<file path="config.mk">
export PLATFORM = ihp-sg13g2
export DESIGN_NAME = conv_window_iter
export DESIGN_NICKNAME = d
export VERILOG_FILES = /design/src/rtl/conv_window_iter.sv
export SDC_FILE = /design/constraint.sdc
export NUM_CORES = 1
export LEC_CHECK = 0
export ABC_AREA = 1
export BUFFER_PORTS_ARGS = -buffer_cell sg13g2_buf_2
export CAP_MARGIN = 20
export CORE_ASPECT_RATIO = 0.7
export CORE_MARGIN = 22
export CORE_UTILIZATION = 45
export CTS_CLUSTER_SIZE = 4
export DETAILED_ROUTE_END_ITERATION = 6
export GPL_ROUTABILITY_DRIVEN = 1
export PLACE_DENSITY = 0.67
export SYNTH_ARGS = -nofsm -noshare
export SYNTH_HDL_FRONTEND = slang
export SYNTH_SLANG_ARGS = --single-unit
</file>
<file path="constraint.sdc">
create_clock -name clk -period 6 [get_ports clk]
set_clock_uncertainty 0.1 [all_clocks]
set_input_delay 1.5 -clock clk [delete_from_list [all_inputs] [get_ports clk]]
set_output_delay 1.5 -clock clk [all_outputs]
set_load 0.005 [all_outputs]
</file>
<file path="src/rtl/conv_window_iter.sv">
// Convolution tap iterator: walks out_y, out_x, ch, ker_y, ker_x and emits padded input coordinates plus strobes.
// Optional CONV_PAD_SKIP_EN: pad taps are stepped one per cycle with en_sum=0, ignoring ready, and pad tied to 0.
module conv_window_iter #(
  parameter int CNT_W    = 8,
  parameter int IMG_W    = 4,
  parameter int IMG_H    = 4,
  parameter int KER_W    = 3,
  parameter int KER_H    = 3,
  parameter int CHANNELS = 2,
  parameter int STRIDE   = 1,
  parameter int PAD      = 1
) (
  input  logic                    clk,
  input  logic                    reset,
  input  logic                    start,
  input  logic                    ready,
  output logic                    busy,
  output logic [CNT_W-1:0]        out_x,
  output logic [CNT_W-1:0]        out_y,
  output logic [CNT_W-1:0]        ch,
  output logic [CNT_W-1:0]        ker_x,
  output logic [CNT_W-1:0]        ker_y,
  output logic signed [CNT_W-1:0] in_row,
  output logic signed [CNT_W-1:0] in_col,
  output logic                    pad,
  output logic                    en_sum,
  output logic                    acc_clr,
  output logic                    pix_done,
  output logic                    finish,
  output logic [1:0]              dbg_state
);

  localparam int OUT_W = (IMG_W + 2*PAD - KER_W) / STRIDE + 1;
  localparam int OUT_H = (IMG_H + 2*PAD - KER_H) / STRIDE + 1;
  localparam int MAXV  = 2**(CNT_W-1) - 1;
  localparam int CW    = CNT_W + 2;

  if (IMG_W + 2*PAD < KER_W || IMG_H + 2*PAD < KER_H || OUT_W < 1 || OUT_H < 1 ||
      CHANNELS < 1 || STRIDE < 1 || PAD < 0 ||
      IMG_W > MAXV || IMG_H > MAXV || KER_W > MAXV || KER_H > MAXV ||
      CHANNELS > MAXV || STRIDE > MAXV || PAD > MAXV || OUT_W > MAXV || OUT_H > MAXV) begin : g_bad_cfg
    $error("conv_window_iter: illegal parameter combination");
  end

  localparam logic [CNT_W-1:0] KX_MAX = CNT_W'(KER_W - 1);
  localparam logic [CNT_W-1:0] KY_MAX = CNT_W'(KER_H - 1);
  localparam logic [CNT_W-1:0] CH_MAX = CNT_W'(CHANNELS - 1);
  localparam logic [CNT_W-1:0] OX_MAX = CNT_W'(OUT_W - 1);
  localparam logic [CNT_W-1:0] OY_MAX = CNT_W'(OUT_H - 1);
  localparam logic signed [CW-1:0] STRIDE_S = CW'(STRIDE);
  localparam logic signed [CW-1:0] PAD_S    = CW'(PAD);
  localparam logic signed [CW-1:0] IMG_W_S  = CW'(IMG_W);
  localparam logic signed [CW-1:0] IMG_H_S  = CW'(IMG_H);
  localparam logic [CNT_W-1:0] ONE = CNT_W'(1);

  typedef enum logic [1:0] {
    S_IDLE = 2'd0,
    S_RUN  = 2'd1,
    S_DONE = 2'd2
  } state_t;

  state_t state_q, state_d;
  logic [CNT_W-1:0] ox_q, ox_d, oy_q, oy_d, ch_q, ch_d, kx_q, kx_d, ky_q, ky_d;
  logic [CNT_W-1:0] in_row_q, in_row_d, in_col_q, in_col_d;
  logic tap_pad_q, tap_pad_d, en_sum_q, en_sum_d, acc_clr_q, acc_clr_d;
  logic pix_done_q, pix_done_d, finish_q, finish_d, busy_q, busy_d;
  logic upd, advance, last_tap, pad_c;
  logic signed [CW-1:0] row_c, col_c;

  function automatic logic signed [CW-1:0] coord(input logic [CNT_W-1:0] o,
                                                 input logic [CNT_W-1:0] k);
    coord = $signed({2'b00, o}) * STRIDE_S - PAD_S + $signed({2'b00, k});
  endfunction

  // Handshake: a tap is consumed on a clk edge where en_sum=1 and ready=1;
  // otherwise every output holds. In skip mode a pad tap (en_sum=0) advances unconditionally.
`ifdef CONV_PAD_SKIP_EN
  assign advance = (en_sum_q && ready) || tap_pad_q;
`else
  assign advance = en_sum_q && ready;
`endif

  assign last_tap = (kx_q == KX_MAX) && (ky_q == KY_MAX) && (ch_q == CH_MAX) &&
                    (ox_q == OX_MAX) && (oy_q == OY_MAX);

  always_comb begin
    state_d    = state_q;
    ox_d       = ox_q;
    oy_d       = oy_q;
    ch_d       = ch_q;
    kx_d       = kx_q;
    ky_d       = ky_q;
    in_row_d   = in_row_q;
    in_col_d   = in_col_q;
    tap_pad_d  = tap_pad_q;
    en_sum_d   = en_sum_q;
    acc_clr_d  = acc_clr_q;
    pix_done_d = pix_done_q;
    busy_d     = busy_q;
    finish_d   = 1'b0;
    upd        = 1'b0;

    case (state_q)
      S_IDLE: begin
        if (start) begin
          state_d = S_RUN;
          busy_d  = 1'b1;
          ox_d    = '0;
          oy_d    = '0;
          ch_d    = '0;
          kx_d    = '0;
          ky_d    = '0;
          upd     = 1'b1;
        end
      end
      S_RUN: begin
        if (advance) begin
          if (last_tap) begin
            state_d    = S_DONE;
            finish_d   = 1'b1;
            en_sum_d   = 1'b0;
            tap_pad_d  = 1'b0;
            acc_clr_d  = 1'b0;
            pix_done_d = 1'b0;
          end else begin
            upd = 1'b1;
            if (kx_q != KX_MAX) kx_d = kx_q + ONE;
            else begin
              kx_d = '0;
              if (ky_q != KY_MAX) ky_d = ky_q + ONE;
              else begin
                ky_d = '0;
                if (ch_q != CH_MAX) ch_d = ch_q + ONE;
                else begin
                  ch_d = '0;
                  if (ox_q != OX_MAX) ox_d = ox_q + ONE;
                  else begin
                    ox_d = '0;
                    oy_d = oy_q + ONE;
                  end
                end
              end
            end
          end
        end
      end
      S_DONE: begin
        state_d = S_IDLE;
        busy_d  = 1'b0;
      end
      default: begin
        state_d = S_IDLE;
        busy_d  = 1'b0;
      end
    endcase

    // Coordinates and strobes are precomputed from the next indices so they register with them.
    row_c = coord(oy_d, ky_d);
    col_c = coord(ox_d, kx_d);
    pad_c = (row_c < 0) || (row_c >= IMG_H_S) || (col_c < 0) || (col_c >= IMG_W_S);
    if (upd) begin
      in_row_d   = row_c[CNT_W-1:0];
      in_col_d   = col_c[CNT_W-1:0];
      tap_pad_d  = pad_c;
      acc_clr_d  = (ch_d == '0) && (ky_d == '0) && (kx_d == '0);
      pix_done_d = (kx_d == KX_MAX) && (ky_d == KY_MAX) && (ch_d == CH_MAX);
`ifdef CONV_PAD_SKIP_EN
      en_sum_d   = !pad_c;
`else
      en_sum_d   = 1'b1;
`endif
    end
  end

  always_ff @(posedge clk) begin
    if (!reset) begin
      state_q    <= S_IDLE;
      ox_q       <= '0;
      oy_q       <= '0;
      ch_q       <= '0;
      kx_q       <= '0;
      ky_q       <= '0;
      in_row_q   <= '0;
      in_col_q   <= '0;
      tap_pad_q  <= 1'b0;
      en_sum_q   <= 1'b0;
      acc_clr_q  <= 1'b0;
      pix_done_q <= 1'b0;
      finish_q   <= 1'b0;
      busy_q     <= 1'b0;
    end else begin
      state_q    <= state_d;
      ox_q       <= ox_d;
      oy_q       <= oy_d;
      ch_q       <= ch_d;
      kx_q       <= kx_d;
      ky_q       <= ky_d;
      in_row_q   <= in_row_d;
      in_col_q   <= in_col_d;
      tap_pad_q  <= tap_pad_d;
      en_sum_q   <= en_sum_d;
      acc_clr_q  <= acc_clr_d;
      pix_done_q <= pix_done_d;
      finish_q   <= finish_d;
      busy_q     <= busy_d;
    end
  end

  assign busy      = busy_q;
  assign out_x     = ox_q;
  assign out_y     = oy_q;
  assign ch        = ch_q;
  assign ker_x     = kx_q;
  assign ker_y     = ky_q;
  assign in_row    = in_row_q;
  assign in_col    = in_col_q;
  assign en_sum    = en_sum_q;
  assign acc_clr   = acc_clr_q;
  assign pix_done  = pix_done_q;
  assign finish    = finish_q;
  assign dbg_state = state_q;
`ifdef CONV_PAD_SKIP_EN
  assign pad = 1'b0;
`else
  assign pad = tap_pad_q;
`endif

endmodule

</file>
==> results of run 1 <==
stage by stage:
step | hold slack, ns | setup WS [ns]
floorplan | 0.172 | 2.39
global placement | 0.179 | 1.93
detailed placement | 0.187 | 1.89
CTS | 0.196 | 2.21
global route | 0.230 | 1.95
finish | 0.193 | 2.16
flip-flops by register name, summed over array words and instances (netlist names):
register   cells
ch             8
in_col         8
in_row         8
ker_x          8
ker_y          8
out_x          8
out_y          8
dbg_state      2
acc_clr        1
busy           1
en_sum         1
finish         1
pad            1
pix_done       1
metal layers:
metal   part of all wire, %  up-vias  GRT usage (%)
Metal2                   49     2033           18.7
Metal3                   47      163           13.5
Metal5                0.055        -              0
Metal1                    -     2311              -
Metal4                  3.8        6              0
final cells by class:
cell class / count / area [um^2] / share of cell area (%)
multi-input combinational: 469 / 4190 / 42.9
sequential: 64 / 3140 / 32.1
clock buffer: 17 / 749 / 7.67
timing repair buffer: 86 / 746 / 7.63
inverter: 85 / 488 / 4.99
tie: 64 / 464 / 4.75
cells in the final DEF, fill, tap and decap left out, types with 19 or more instances in the layout:
| master | count |
|---|---|
| xnor2_1 | 19 |
| nand2_2 | 20 |
| o21ai_1 | 36 |
| buf_1 | 19 |
| nand3_1 | 46 |
| inv_1 | 77 |
| tiehi | 64 |
| nor2_1 | 92 |
| nand2_1 | 104 |
| buf_2 | 67 |
| a21oi_1 | 52 |
| nor2_2 | 19 |
| dfrbpq_1 | 64 |
worst max-delay path: stages:
cell	delay [ns]
buf_2	0.06
nand2_2	0.11
nor2_2	0.17
inv_2	0.11
nor2_2	0.09
nand3b_1	0.14
nor2b_2	0.08
nor2_1	0.06
nor2_2	0.08
nand3_1	0.19
nor2_2	0.10
nand3_1	0.18
inv_2	0.07
nand2_2	0.05
xor2_1	0.16
xnor2_1	0.16
nand3_1	0.20
nand3_1	0.09
nand2_2	0.07
nor2_2	0.06
nand3_1	0.08
nand2_1	0.06
a21oi_2	0.05
report_power, final:
group	switching (uW)	total (uW)	internal, uW
sequential	5.02	599	594
combinational	48.9	72.6	23.6
clock	151	550	398
total	205	1220	1020
worst max path at each step:
stage / slack [ns] / endpoint / cells after the start / start
after floorplan: 2.39 / pad / 22 / ready
after global placement: 1.93 / pad / 23 / ready
after detailed placement: 1.89 / pad / 23 / ready
after CTS: 2.21 / pad / 23 / ready
after global routing: 1.95 / pad / 23 / ready
final: 2.16 / pad / 23 / ready
kinds of logic (layout without fill, tap and decap cells):
kind of cell           Yosys count  count (layout)
other                            1              64
AO/OA/AOI/OAI                   99              99
AND/OR/NAND/NOR                347             347
buffers and inverters          100             188
flip-flops                      64              64
XOR/XNOR                        23              23
==> out/summary.txt, run 1 <==
PostCTS Resize Cnt -> 0
crit path launch type -> primary input
VDD IR max -> 8.26 mV
die height -> 155 um
grt ovf -> 0
max-fanout violation count -> 1
count leader, synth -> nand2_1
Syn Area/Cell -> 12.5 um^2
fmax -> 260 MHz
FP Rows -> 29
r2r endpoint -> pad
share of post-route cells with drive strength above 1 -> 17.8%
CP Max Fanout -> 6
post-synthesis simple-gate area fraction -> 36.9%
Post-DRT Antenna Nets -> 0
via count -> 4513
filler cell count -> 1025
clock tree buffer depth -> 2
min Tclk post-route -> 3.84 ns
final core utilization -> 56.3%
RSZ-0062 raised after global routing -> false
Leak -> 0.519 uW
XOR/XNOR Fraction of Synth Area -> 4.20%
cell area after layout -> 0.00977 mm^2
DR vias/cell -> 5.75
initial antenna violation count -> 0
Clock transition at path regs -> 0.03 ns
r2r startpoint -> out_x[5]
Synth Flop Type -> dfrbpq_1
Die X -> 203 um
drt total wl -> 18300 um
drt pass-1 iters -> 5
DR WL Metal4 -> 699 um
Worst-Skew Late Latency -> 0.30 ns
Worst EP required -> 6.07 ns
All-Layer GR Usage -> 7.89%
port bufs -> 67
Tcrit/Tclk final -> 64.0%
Design Power -> 1220 uW
CTS buffer count -> 17
Netlist Area Pre-Place -> 0.00795 mm^2
worst slew pin tran -> 0.429 ns
die area -> 0.0315 mm^2
CORE AREA -> 0.0174 mm^2
Placed Instances -> 768
Hold Vio Cnt, Final -> 0
Root Buffer Master -> buf_8
Worst setup EP type -> flop
area share of the largest cell type after synthesis -> 39.5%
start point of the worst hold path -> busy
Synth cell types -> 30
mux cell area share after synthesis -> 0%
pwr dens -> 125 mW/mm^2
R2R depth -> 23
TritonCTS clock tree -> done
failing checks -> max-fanout violations
Slew headroom -> 82.9%
n_taps -> 0
worst hold stages -> 2
Area after DPL -> 0.00902 mm^2
first-pass GRT wire length -> 28000 um
htree depth -> 4
area grow syn2layout -> 23.0%
Antenna diodes -> 0
vias in the first global route -> 4301
max cap viols -> 0
Synth area leader -> dfrbpq_1
layout net count -> 791
io pins -> 68
hold endpoint -> busy
Final HPWL DP -> 15300 um
Final Wtd Congestion -> 0.528
hold buffer count at cts -> 0
number of synthesized register bits -> 64
post-route DRC violation count -> 0
post-synthesis cell count -> 634
largest net degree at the start of global routing -> 17
TritonCTS Sinks -> 64
yosys warns -> 1
Metal2 Wirelength -> 8920 um
Data arrival, critical path -> 3.92 ns
synth top area cells -> dfrbpq_1 39%, nand2_1 9.5%, nor2_1 8.4%
status -> finished with violations
synth cell count leaders -> 104 x nand2_1, 92 x nor2_1, 77 x inv_1, 64 x dfrbpq_1, 52 x a21oi_1
WS Path Type -> primary input to flop
routed wl Metal3 -> 8710 um
Worst Hold Class -> flop to flop
Final Max Slew Viols -> 0
Finish-stage setup viols -> 0
setup TNS -> 0 ns
DR WL/cell -> 23.4 um
Starting DRT DRC Count -> 387
initial core utilization -> 45.8%
flop2flop setup slack -> 2.98 ns
post-route insts no fill -> 785
largest family of logic cells by synthesized area -> simple AND/OR/NAND/NOR gates
sequential share of the synthesized area -> 39.5%
compound-cell area share of the yosys netlist -> 11.6%
post-CTS setup repair buffer count -> 0
Note: power is estimated with default switching activity, not from simulation.
==> run 2: changes to the inputs <==
--- a/config.mk
+++ b/config.mk
@@ -5,7 +5,7 @@
 export SDC_FILE = /design/constraint.sdc
 export NUM_CORES = 1
 export LEC_CHECK = 0
-export ABC_AREA = 1
+export ABC_AREA = 0
 export BUFFER_PORTS_ARGS = -buffer_cell sg13g2_buf_2
 export CAP_MARGIN = 20
 export CORE_ASPECT_RATIO = 0.7
@@ -14,7 +14,7 @@
 export CTS_CLUSTER_SIZE = 4
 export DETAILED_ROUTE_END_ITERATION = 6
 export GPL_ROUTABILITY_DRIVEN = 1
-export PLACE_DENSITY = 0.67
+export PLACE_DENSITY = 0.65
 export SYNTH_ARGS = -nofsm -noshare
 export SYNTH_HDL_FRONTEND = slang
 export SYNTH_SLANG_ARGS = --single-unit
==> constraint.sdc (replaced) <==
create_clock -name clk -period 3.7 [get_ports clk]
set_clock_uncertainty 0.1 [all_clocks]
set_input_delay 0.925 -clock clk [delete_from_list [all_inputs] [get_ports clk]]
set_output_delay 0.925 -clock clk [all_outputs]
set_load 0.005 [all_outputs]
==> run 2 against run 1 <==
Net effect: the run still ends with max-fanout violations unresolved; power is 65% higher; critical path depth is 8 lower; combinational power is 93% higher; area after synthesis is 25% higher; setup slack worse by 1.9 ns; first-iteration DRC count is 13% higher; sequential share of layout area is 4.6 points lower; core utilization is 3.1 points lower; die area is 18% higher; critical path type is now flop to flop; largest cell class unchanged; largest power group unchanged; highest routed layer unchanged.
==> out/summary.txt, run 2 <==
TritonCTS Sinks -> 64 (unchanged)
cell area after layout -> 0.0114 mm^2 (+17%)
worst slew pin tran -> 0.503 ns (+0.0738 ns)
setup TNS -> 0 ns (unchanged)
DR vias/cell -> 6.47 (+12%)
Final HPWL DP -> 19400 um (+27%)
die area -> 0.0372 mm^2 (+18%)
Hold Vio Cnt, Final -> 0 (unchanged)
Synth area leader -> dfrbpq_1
post-synthesis cell count -> 732 (+15%)
Tcrit/Tclk final -> 92.8%
largest net degree at the start of global routing -> 17 (unchanged)
drt pass-1 iters -> 5 (unchanged)
clock tree buffer depth -> 2 (unchanged)
port bufs -> 67 (unchanged)
max cap viols -> 0 (unchanged)
Clock transition at path regs -> 0.03 ns (about the same)
initial core utilization -> 46.2% (+0.47 points)
slowest CP cell -> a221oi_1
first-pass GRT wire length -> 37400 um (+33%)
Syn Area/Cell -> 13.5 um^2 (+8.0%)
FP Rows -> 32 (+10%)
Die X -> 221 um (+9.1%)
VDD IR max -> 21.2 mV (+160%)
Netlist Area Pre-Place -> 0.00990 mm^2 (+25%)
fin worst setup slack -> 0.268 ns (-1.89 ns)
Root Buffer Master -> buf_8
CP bufs+invs -> 1 (-2)
Leak -> 0.690 uW (+33%)
Slew headroom -> 80.0% (-2.9 points)
area grow syn2layout -> 15.2%
status -> finished with violations
All-Layer GR Usage -> 8.71% (+0.82 points)
Area after DPL -> 0.0106 mm^2 (+18%)
Synth Flop Type -> dfrbpq_1
layer with the highest usage -> Metal2
sequential share of the synthesized area -> 31.7% (-7.8 points)
commonest non-fill, non-tap cells in the layout -> 99 x nor2_1, 69 x nand2_1, 69 x buf_2
failing checks -> max-fanout violations
io pins -> 68 (unchanged)
die height -> 168 um (+8.3%)
CP Max Fanout -> 7 (+1)
Final Wtd Congestion -> 0.530 (+0.34%)
max incr delay on CP -> 0.45 ns (+0.25 ns)
area share of the largest cell type after synthesis -> 31.7% (-7.8 points)
global-route Metal2 utilization -> 21.0% (+2.3 points)
crit path launch type -> flop
fmax -> 291 MHz
drt total wl -> 24100 um (+32%)
initial antenna violation count -> 0 (unchanged)
htree depth -> 4 (unchanged)
pre-CTS WS -> 0.0340 ns (-1.86 ns)
Post-DRT Antenna Nets -> 0 (unchanged)
TritonCTS clock tree -> done
Synth cell types -> 40 (+33%)
Worst setup EP type -> flop
via count -> 5613 (+24%)
Metal4 Use GR -> 0.429% (+0.43 points)
Worst EP required -> 3.77 ns (-2.30 ns)
synth cell count leaders -> 99 x nor2_1, 69 x nand2_1, 64 x dfrbpq_1, 55 x a21oi_1, 42 x nand3_1
layout net count -> 874 (+10%)
Final Max Slew Viols -> 0 (unchanged)
pwr dens -> 177 mW/mm^2 (+42%)
post-route DRC violation count -> 0 (unchanged)
count leader, synth -> nor2_1
share of post-route cells with drive strength above 1 -> 13.0% (-4.8 points)
WS Path Type -> flop to flop
Antenna diodes -> 0 (unchanged)
Placed Instances -> 848 (+10%)
CTS buffer count -> 17 (unchanged)
max-fanout violation count -> 1 (unchanged)
number of synthesized register bits -> 64 (unchanged)
flop2flop setup slack -> 0.27 ns (-2.71 ns)
grt ovf -> 0 (unchanged)
n_taps -> 0 (unchanged)
RSZ-0062 raised after global routing -> false
yosys warns -> 1 (unchanged)
Worst Hold Class -> flop to flop
Starting DRT DRC Count -> 438 (+13%)
synth top area cells -> dfrbpq_1 32%, nor2_1 7.3%, nand2_1 5.1%
most common cell after layout, fill and taps aside -> nor2_1
GR Layer Usage Metal3 -> 14.1% (+0.65 points)
CORE AREA -> 0.0214 mm^2 (+23%)
DR WL/cell -> 27.8 um (+19%)
CP delay by family, top -> simple AND/OR/NAND/NOR gates
Data arrival, critical path -> 3.50 ns (-0.42 ns)
Fin Hold WS -> 0.195 ns (+0.00148 ns)
post-route insts no fill -> 868 (+11%)
Cell Chain, Critical Path -> or3_1, nor4_2, nand4_1, or3_1, a221oi_1, buf_2, a21oi_2, o21ai_1, a221oi_1, a22oi_1, and2_1, a21o_1, nand4_1, nor4_2, a21oi_1
Finish-stage setup viols -> 0 (unchanged)
Worst-Skew Late Latency -> 0.30 ns (about the same)
vias in the first global route -> 5614 (+31%)
min Tclk post-route -> 3.43 ns
run 2: stage by stage:
step	utilization [%]	power [uW]
finish	53.2	2020
global route	53.2	2080
CTS	53.1	2030
detailed placement	49.6	1120
global placement	49.6	1120
floorplan	-	1070
run 2: path summary, 6_finish.rpt:
path	start	to	cells past startpoint
setup / recovery	out_x[6]	pad	15
hold / removal	in_row[7]	in_row[7]	2
setup reg to reg	out_x[6]	pad	15
hold reg to reg	in_row[7]	in_row[7]	2
run 2: repair_timing:
item	4_1_cts	5_1_grt
setup buffers	0	3
hold buffers	0	0
endpoints found under the setup margin	0	1
resized for setup	0	0
run 2: final cells by class:
type	instances	area [um^2]
Timing Repair Buffer	127	1050
Clock buffer	17	749
Fill cell	1253	10000
Tie cell	64	464
Sequential cell	64	3140
Multi-Input combinational cell	579	5920
Inverter	17	92.5
run 2: tightest hold or removal path: stages, from the launching register on:
cell	delay (ns)
dfrbpq_1	0.18
nand3_1	0.04
nand2_1	0.04
run 2: per-layer routing:
layer	vias up	routed length, um
Metal3	247	10700
Metal4	13	1320
Metal5	-	66
Metal1	2809	-
Metal2	2544	12000
run 2: report_power, final:
| group | switching [uW] | internal [uW] |
|---|---|---|
| clock | 253 | 646 |
| combinational | 90.3 | 49.2 |
| sequential | 10.5 | 969 |
| total | 354 | 1660 |
run 2: cells by family (layout without fill, tap and decap cells):
| family | count (synthesis) | count (layout) | synth area share [%] |
|---|---|---|---|
| buf+inv | 88 | 161 | 8.52 |
| flops | 64 | 64 | 31.7 |
| xor+xnor | 38 | 38 | 5.57 |
| simple gates | 384 | 384 | 36.2 |
| compound gates | 135 | 135 | 13.9 |
| other cells | 1 | 64 | 0.0733 |
| mux | 22 | 22 | 4.05 |
==> run 3: changes to the inputs <==
--- a/config.mk
+++ b/config.mk
@@ -11,9 +11,11 @@
 export CORE_ASPECT_RATIO = 0.7
 export CORE_MARGIN = 22
 export CORE_UTILIZATION = 45
+export CTS_BUF_LIST = sg13g2_buf_16
 export CTS_CLUSTER_SIZE = 4
 export DETAILED_ROUTE_END_ITERATION = 6
 export GPL_ROUTABILITY_DRIVEN = 1
+export GPL_TIMING_DRIVEN = 0
 export PLACE_DENSITY = 0.65
 export SYNTH_ARGS = -nofsm -noshare
 export SYNTH_HDL_FRONTEND = slang
==> run 3 against run 2 <==
Net effect: highest routed layer unchanged; non-clock buffer count grew 46; the run still ends with max-fanout violations unresolved; core utilization grew 2.9 points; largest power group unchanged; critical path type is now primary input to flop; clock-buffer cell count did not move; largest cell class unchanged; maximum frequency shrank 3.8%; hold slack lost 0.0034 ns; flip-flop and latch count unchanged.
==> out/summary.txt, run 3 (synthesis results as in run 2) <==
status -> finished with violations
failing checks -> max-fanout violations
routed wl Metal3 -> 12000 um (+12%)
Clock transition at path regs -> 0.02 ns (about the same)
grt ovf -> 0 (unchanged)
pwr dens -> 171 mW/mm^2 (-3.3%)
final core utilization -> 56.1% (+2.9 points)
max-fanout violation count -> 1 (unchanged)
VDD IR max -> 9.05 mV (-57%)
DR vias/cell -> 6.38 (-1.3%)
most used cell, CP -> buf_2
die area -> 0.0372 mm^2 (unchanged)
Data arrival, critical path -> 3.56 ns (+0.06 ns)
post-route insts no fill -> 914 (+5.3%)
min Tclk post-route -> 3.57 ns (+0.137 ns)
Cell Chain, Critical Path -> buf_2, and2_1, buf_1, nand4_1, buf_2, nor3_1, a21o_1, and2_1, buf_1, nand3_1, nor2_2, xor2_1, a22oi_1, a221oi_1, buf_2, xnor2_1, nand3b_1, nor4_2, a21oi_1
worst slew pin tran -> 0.421 ns (-0.0820 ns)
share of post-route cells with drive strength above 1 -> 16.4% (+3.4 points)
drt total wl -> 26200 um (+8.8%)
first-pass GRT wire length -> 39300 um (+5.2%)
n_taps -> 0 (unchanged)
layout net count -> 920 (+5.3%)
Metal2 Wirelength -> 12900 um (+7.8%)
io pins -> 68 (unchanged)
Worst-Skew Late Latency -> 0.23 ns (-0.07 ns)
most common cell after layout, fill and taps aside -> nor2_1
FP Rows -> 32 (unchanged)
TritonCTS Sinks -> 64 (unchanged)
Slew headroom -> 83.2% (+3.3 points)
Die X -> 221 um (unchanged)
Worst Hold Class -> flop to flop
DR WL/cell -> 28.7 um (+3.3%)
Final Max Slew Viols -> 0 (unchanged)
crit path launch type -> primary input
Worst setup EP type -> flop
max cap viols -> 0 (unchanged)
commonest non-fill, non-tap cells in the layout -> 99 x nor2_1, 84 x buf_2, 72 x buf_1
WS Path Type -> primary input to flop
All-Layer GR Usage -> 9.34% (+0.63 points)
max incr delay on CP -> 0.23 ns (-0.22 ns)
Finish-stage setup viols -> 0 (unchanged)
via count -> 5834 (+3.9%)
port bufs -> 66 (-1.5%)
die height -> 168 um (unchanged)
post-route DRC violation count -> 0 (unchanged)
filler cell count -> 1255 (+0.16%)
Worst EP required -> 3.69 ns (-0.08 ns)
Final HPWL DP -> 21200 um (+9.0%)
Post-DRT Antenna Nets -> 0 (unchanged)
largest net degree at the start of global routing -> 17 (unchanged)
initial core utilization -> 46.2% (unchanged)
Placed Instances -> 887 (+4.6%)
Root Buffer Master -> buf_16
Leak -> 0.652 uW (-5.5%)
Final Wtd Congestion -> 0.506 (-4.5%)
area grow syn2layout -> 21.4%
slowest CP cell -> nand3_1
CORE AREA -> 0.0214 mm^2 (unchanged)
hold buffer count at cts -> 0 (unchanged)
htree depth -> 4 (unchanged)
Hold Vio Cnt, Final -> 0 (unchanged)
vias in the first global route -> 5518 (-1.7%)
initial antenna violation count -> 0 (unchanged)
TritonCTS clock tree -> done
clock tree buffer depth -> 2 (unchanged)
Tcrit/Tclk final -> 96.5% (+3.7 points)
Starting DRT DRC Count -> 428 (-2.3%)
drt pass-1 iters -> 5 (unchanged)
DR WL Metal4 -> 1260 um (-4.8%)
fmax -> 280 MHz (-3.8%)
CP Max Fanout -> 6 (-1)
CTS buffer count -> 17 (unchanged)
Antenna diodes -> 0 (unchanged)
Fin Hold WS -> 0.191 ns (-0.00339 ns)
## run 3: cell count changes in the layout (fill, tap and decap cells not counted), moves of 2 or more
cell     delta
buf_2      +15
buf_1      +14
buf_4      +10
buf_8       +5
buf_16      +2
nand2_1     -2
nand2_2     +2
## run 3: path summary, 6_finish.rpt
path	start	to	slack (ns)	cells after the start
worst max-delay path	ready	pad	0.13	19
worst min-delay path	in_row[2]	in_row[2]	0.19	2
worst max register to register	ker_x[3]	pad	0.27	19
worst min register to register	in_row[2]	in_row[2]	0.19	2
## run 3: critical path, delay by kind of cell
family                 cells  cell delay (ns)
AND/OR/NAND/NOR            8             1.14
AO/OA/AOI/OAI              4             0.54
buffers and inverters      5             0.64
XOR/XNOR                   2             0.35
## run 3: layout make-up
type                            instances  area, um^2  area share (%)
Multi-Input combinational cell        579        5950            49.4
Sequential cell                        64        3140            26.1
Timing Repair Buffer                  102         865            7.20
Clock buffer                           17         771            6.41
Buffer                                 71         751            6.25
Tie cell                               64         464            3.86
Inverter                               17        92.5           0.769
## run 3: repair_timing
| item | CTS | global route |
|---|---|---|
| endpoints found under the hold margin | 0 | 0 |
| pin swaps | 0 | 4 |
| gates resized for setup | 1 | 6 |
| setup buffers | 0 | 10 |
| endpoints found under the setup margin | 1 | 5 |
## run 3: where the power goes
group / internal (uW) / switching (uW)
logic: 53.4 / 103
registers: 970 / 10.2
clock network: 661 / 261
## run 3: per-stage QoR
step / TNS [ns] / power, uW / instance area (um^2) / worst slack, ns
finish: 0 / 2060 / 12000 / 0.131
floorplan: 0 / 1070 / 10400 / 0.534
global placement: -0.101 / 1130 / 11000 / -0.0581
global route: -0.0608 / 2120 / 12000 / -0.0608
CTS: 0 / 2060 / 11900 / 0.0691
detailed placement: -0.837 / 1140 / 11100 / -0.245
## run 3: metal layers
layer   up-vias  share of wire [%]  GRT usage [%]
Metal1     2897                  -              -
Metal2     2684                 49           22.2
Metal3      243                 46           15.6
Metal4       10                4.8          0.322
Metal5        -               0.19              0
